==> src/rtl/alu_result_capture.sv <==
// Registered output stage behind the combinational ALU: 2-entry skid buffer between the ALU
// issuer and its consumer, plus sticky flags, a zero-flag sanity check and saturating counters.
module alu_result_capture #(
    parameter int unsigned WIDTH = 64,
    parameter int unsigned OPW   = 4,
    parameter int unsigned CNT_W = 16
) (
    input  logic             clk,
    input  logic             rst,
    input  logic             in_valid,
    output logic             in_ready,
    input  logic [OPW-1:0]   in_opcode,
    input  logic [WIDTH-1:0] in_result,
    input  logic             in_carry,
    input  logic             in_zero,
    input  logic             in_ovf,
    output logic             out_valid,
    input  logic             out_ready,
    output logic [OPW-1:0]   out_opcode,
    output logic [WIDTH-1:0] out_result,
    output logic             out_carry,
    output logic             out_zero,
    output logic             out_ovf,
    input  logic             sticky_clear,
    output logic             sticky_carry,
    output logic             sticky_ovf,
    output logic             flag_err,
    output logic [CNT_W-1:0] result_count,
    output logic [CNT_W-1:0] ovf_count
);

    typedef struct packed {
        logic [OPW-1:0]   opcode;
        logic [WIDTH-1:0] result;
        logic             carry;
        logic             zero;
        logic             ovf;
    } entry_t;

    typedef enum logic [1:0] {StEmpty, StOne, StTwo} state_e;

    localparam logic [CNT_W-1:0] CntMax = '1;
    localparam logic [CNT_W-1:0] CntOne = CNT_W'(1);

    state_e     state_q;
    entry_t     in_entry;
    entry_t     main_q;
    entry_t     skid_q;
    logic       accept;
    logic       fire;

    logic             sticky_carry_q, sticky_carry_d;
    logic             sticky_ovf_q, sticky_ovf_d;
    logic             flag_err_q, flag_err_d;
    logic [CNT_W-1:0] result_count_q, result_count_d;
    logic [CNT_W-1:0] ovf_count_q, ovf_count_d;
    logic [CNT_W-1:0] result_base, ovf_base;

    // Ready depends only on state (and reset), so out_ready never reaches the issuer.
    assign in_ready  = !rst && (state_q != StTwo);
    assign out_valid = (state_q != StEmpty);
    assign accept    = in_valid && in_ready;
    assign fire      = out_valid && out_ready;

    always_comb begin
        in_entry        = '0;
        in_entry.opcode = in_opcode;
        in_entry.result = in_result;
        in_entry.carry  = in_carry;
        in_entry.zero   = in_zero;
        in_entry.ovf    = in_ovf;
    end

    // Clear is applied first so a same-cycle accept lands on a fresh status.
    always_comb begin
        result_base    = sticky_clear ? '0 : result_count_q;
        ovf_base       = sticky_clear ? '0 : ovf_count_q;
        sticky_carry_d = !sticky_clear && sticky_carry_q;
        sticky_ovf_d   = !sticky_clear && sticky_ovf_q;
        flag_err_d     = !sticky_clear && flag_err_q;
        result_count_d = result_base;
        ovf_count_d    = ovf_base;
        if (accept) begin
            sticky_carry_d = sticky_carry_d || in_carry;
            sticky_ovf_d   = sticky_ovf_d || in_ovf;
            flag_err_d     = flag_err_d || (in_zero != (in_result == '0));
            if (result_base != CntMax) begin
                result_count_d = result_base + CntOne;
            end
            if (in_ovf && (ovf_base != CntMax)) begin
                ovf_count_d = ovf_base + CntOne;
            end
        end
    end

    always_ff @(posedge clk) begin
        if (rst) begin
            state_q        <= StEmpty;
            main_q         <= '0;
            skid_q         <= '0;
            sticky_carry_q <= 1'b0;
            sticky_ovf_q   <= 1'b0;
            flag_err_q     <= 1'b0;
            result_count_q <= '0;
            ovf_count_q    <= '0;
        end else begin
            unique case (state_q)
                StEmpty: begin
                    if (accept) begin
                        state_q <= StOne;
                        main_q  <= in_entry;
                    end
                end
                StOne: begin
                    if (accept && fire) begin
                        main_q <= in_entry;
                    end else if (accept) begin
                        state_q <= StTwo;
                        skid_q  <= in_entry;
                    end else if (fire) begin
                        state_q <= StEmpty;
                    end
                end
                StTwo: begin
                    if (fire) begin
                        state_q <= StOne;
                        main_q  <= skid_q;
                    end
                end
                default: state_q <= StEmpty;
            endcase
            sticky_carry_q <= sticky_carry_d;
            sticky_ovf_q   <= sticky_ovf_d;
            flag_err_q     <= flag_err_d;
            result_count_q <= result_count_d;
            ovf_count_q    <= ovf_count_d;
        end
    end

    assign out_opcode   = main_q.opcode;
    assign out_result   = main_q.result;
    assign out_carry    = main_q.carry;
    assign out_zero     = main_q.zero;
    assign out_ovf      = main_q.ovf;
    assign sticky_carry = sticky_carry_q;
    assign sticky_ovf   = sticky_ovf_q;
    assign flag_err     = flag_err_q;
    assign result_count = result_count_q;
    assign ovf_count    = ovf_count_q;

endmodule
==> config.mk <==
export PLATFORM = asap7
export DESIGN_NAME = alu_result_capture
export DESIGN_NICKNAME = d
export VERILOG_FILES = /design/src/rtl/alu_result_capture.sv
export SDC_FILE = /design/constraint.sdc
export NUM_CORES = 1
export LEC_CHECK = 0
export BUFFER_PORTS_ARGS = -buffer_cell BUFx2_ASAP7_75t_R
export CAP_MARGIN = 20
export CORE_ASPECT_RATIO = 1.4
export CORE_MARGIN = 1.5
export CORE_UTILIZATION = 31
export CORNER = TC
export DETAILED_ROUTE_END_ITERATION = 16
export HOLD_SLACK_MARGIN = 3.0
export PLACE_DENSITY = 0.53
export SLEW_MARGIN = 20
export SYNTH_ARGS = -nofsm -noshare
export SYNTH_HDL_FRONTEND = slang
export SYNTH_SLANG_ARGS = --single-unit
==> constraint.sdc <==
# times in ps, capacitances in fF
create_clock -name clk -period 380 [get_ports clk]
set_input_delay 0 -clock clk [delete_from_list [all_inputs] [get_ports clk]]
set_output_delay 0 -clock clk [all_outputs]
set_load 5 [all_outputs]
==> run metrics <==
Netlist Area Pre-Place between 100 and 150 µm²; Worst IR Drop VDD ~3.7 mV; M3 Usage GRT between 15 and 20%; Final TNS setup -7.97 ps; global route hottest layer M2; Initial Util about a third; classification of the worst setup path flip-flop to flip-flop; worst clock skew about 7 ps; CTS tree built; DIE AREA roughly 570 µm²; CP Capture Type flip-flop; LEAKAGE around 170 nW; grt ovf 0; diodes inserted 0; Die H about 28 µm; Core ar. between 400 and 500 µm²; Max Cap Viol 0; first drt pass iteration count 4; total of fill cells in the finished design roughly 2.2k; CP Launch Type flip-flop; first-pass GRT wire length 5840 µm; clk root buf BUFx8; Avg Inst Size Synth around 0.12 µm²; H-tree depth 4; Crit path arrival time between 400 and 500 ps; CP Max Fanout 60; fraction of layout cells with a size suffix above 1 a little over two fifths; Worst Max-Slew Pin Slew 189 ps; HP Start sticky_clear; Setup crit start state_q[0]; syn_nets between 1k and 1.5k; most frequent cells in the layout BUFx2 (476), DFFHQNx1 (177), INVx1 (118), OR4x1 (92); Hold WC Path Type input pin to flip-flop; final setup vio count 6; synthesis-stage register bit count 179; GRT Overall Usage between 8 and 9%; Clock Path Buffers 2; Yosys cell types 29; Hold Fails Final Rpt 0; worst endpoint required time roughly 450 ps; io pins ~180; clock latency at the later pin of the worst-skew pair around 81 ps; GP Congestion between 0.5 and 0.6; initial drt markers around 210; DR WL/cell roughly 2.3 µm; Site Rows 90; Syn. warnings 1; Final WS setup -2.74 ps; dpl hpwl roughly 2400 µm; largest net degree at the start of global routing roughly 110; FF-to-FF Start state_q[0]; Post-Synthesis Cells 1,082; Via density between 6 and 7; result of the run finished with violations; M2 Use GR ~17%; # clock sinks 179; min Tclk post-route approximately 380 ps; Pwr Density 8690 nW/µm²; vias in the first global route approximately 11k; worst relative slew slack roughly two fifths; Slew Viols, Final 0; M4 usage between 2 and 2.5%; nets about 1.6k; violated checks negative setup slack; drt total wl 3830 µm; sequential area share after synthesis 39.1%; Worst-path clk slew approximately 15 ps; via count of the routed design roughly 12k; die width about 20 µm; final design utilization 41.6%; DRC errors left 0; Peak Freq roughly 2600 MHz; CTS buffer count 17; Layout area overhead 32.5%; RSZ-0062 raised after global routing no; PortBufs between 150 and 200; period utilisation layout 101%; most common cell after layout, fill and taps aside BUFx2; ANT nets after route 0
==> where the power goes <==
part	internal (mW)	switching, mW	leakage [nW]
logic	0.111	0.145	115
clock network	0.423	0.248	12.4
registers	0.597	0.0142	39.7
total	1.13	0.407	168
==> final cells by class <==
type	count	area, µm²	area share (%)
Tap cell	180	5.25	2.97
Sequential cell	179	52.2	29.5
Timing Repair Buffer	497	37.4	21.1
Multi-Input combinational cell	685	68.8	38.9
Clock inverter	6	0.569	0.321
Inverter	120	5.28	2.98
Clock buffer	26	7.45	4.21
==> worst paths after layout <==
kind / end / slack [ps] / depth (start not counted)
max reg2reg: skid_q[17] / -3 / 8
min reg2reg: ovf_count[15] / 59 / 1
min: result_count[7] / 2 / 4
max: skid_q[17] / -3 / 8
==> worst max-delay path, stage by stage (launching register included) <==
cell      delay, ps
DFFHQNx2         62
BUFx3            36
AO211x2          34
OR4x1            48
BUFx6f           32
BUFx24           43
NAND2x1          25
OA211x2          30
BUFx2            18
==> cells by family (layout without fill, tap and decap cells) <==
family | after synthesis | in the layout | share of synthesized area [%]
flops | 179 | 179 | 39.1
simple gates | 481 | 481 | 33.4
compound gates | 198 | 198 | 17.4
buf+inv | 218 | 649 | 9.38
xor+xnor | 6 | 6 | 0.732
==> state kept, by name, summed over array words and instances (netlist names) <==
| signal | flops |
|---|---|
| skid_q | 71 |
| out_result | 64 |
| ovf_count | 16 |
| result_count | 16 |
| out_opcode | 4 |
| state_q | 2 |
| flag_err | 1 |
| out_carry | 1 |
| out_ovf | 1 |
| out_zero | 1 |
| sticky_carry | 1 |
| sticky_ovf | 1 |
==> cells in the mapped netlist <==
cell type | count | area [µm²]
DFFHQNx1 | 179 | 52.2
INVx1 | 120 | 5.25
BUFx2 | 93 | 6.78
OR4x1 | 92 | 9.39
AND3x1 | 87 | 7.61
NOR2x1 | 87 | 7.61
OR3x1 | 85 | 7.44
OA211x2 | 81 | 9.45
NAND2x1 | 77 | 6.74
OAI21x1 | 75 | 8.75
OR5x1 | 17 | 1.98
AND2x2 | 13 | 1.14
OA21x2 | 13 | 1.33
AOI21x1 | 10 | 1.17
OR2x2 | 9 | 0.787
AO21x1 | 7 | 0.612
AND4x1 | 6 | 0.612
AOI211x1 | 5 | 0.875
XNOR2x2 | 5 | 0.802
BUFx3 | 4 | 0.350
NOR3x1 | 4 | 0.642
AND5x1 | 3 | 0.350
AO32x1 | 3 | 0.350
AO22x1 | 2 | 0.262
AND5x2 | 1 | 0.292
AO211x2 | 1 | 0.233
AO31x2 | 1 | 0.233
BUFx6f | 1 | 0.146
XNOR2x1 | 1 | 0.175
==> layer usage <==
layer | vias to the layer above | routed length (µm)
M1 | 4602 | -
M2 | 6362 | 1510
M3 | 590 | 1900
M4 | 107 | 284
M5 | 0 | 131
M6 | 0 | 0
M7 | - | 0
==> timing repair <==
| action | CTS | global route |
|---|---|---|
| setup endpoints to repair | 1 | 18 |
| setup buffers | 1 | 0 |
| hold buffers | 281 | 12 |
| hold endpoints to repair | 160 | 15 |
| resized for setup | 2 | 1 |
==> through the flow <==
stage	instance area [µm²]	power [mW]	std cells	hold slack (ps)	setup WS [ps]
CTS	176	1.55	1680	-29.8	29.3
global route	177	1.58	1693	3.52	0.428
detailed placement	147	0.840	1366	38.7	47.3
floorplan	134	0.782	1082	19.4	68.7
finish	177	1.54	1693	2.04	-2.74
global placement	147	0.839	1366	38.4	49.7
Note: power is estimated with default switching activity, not from simulation.
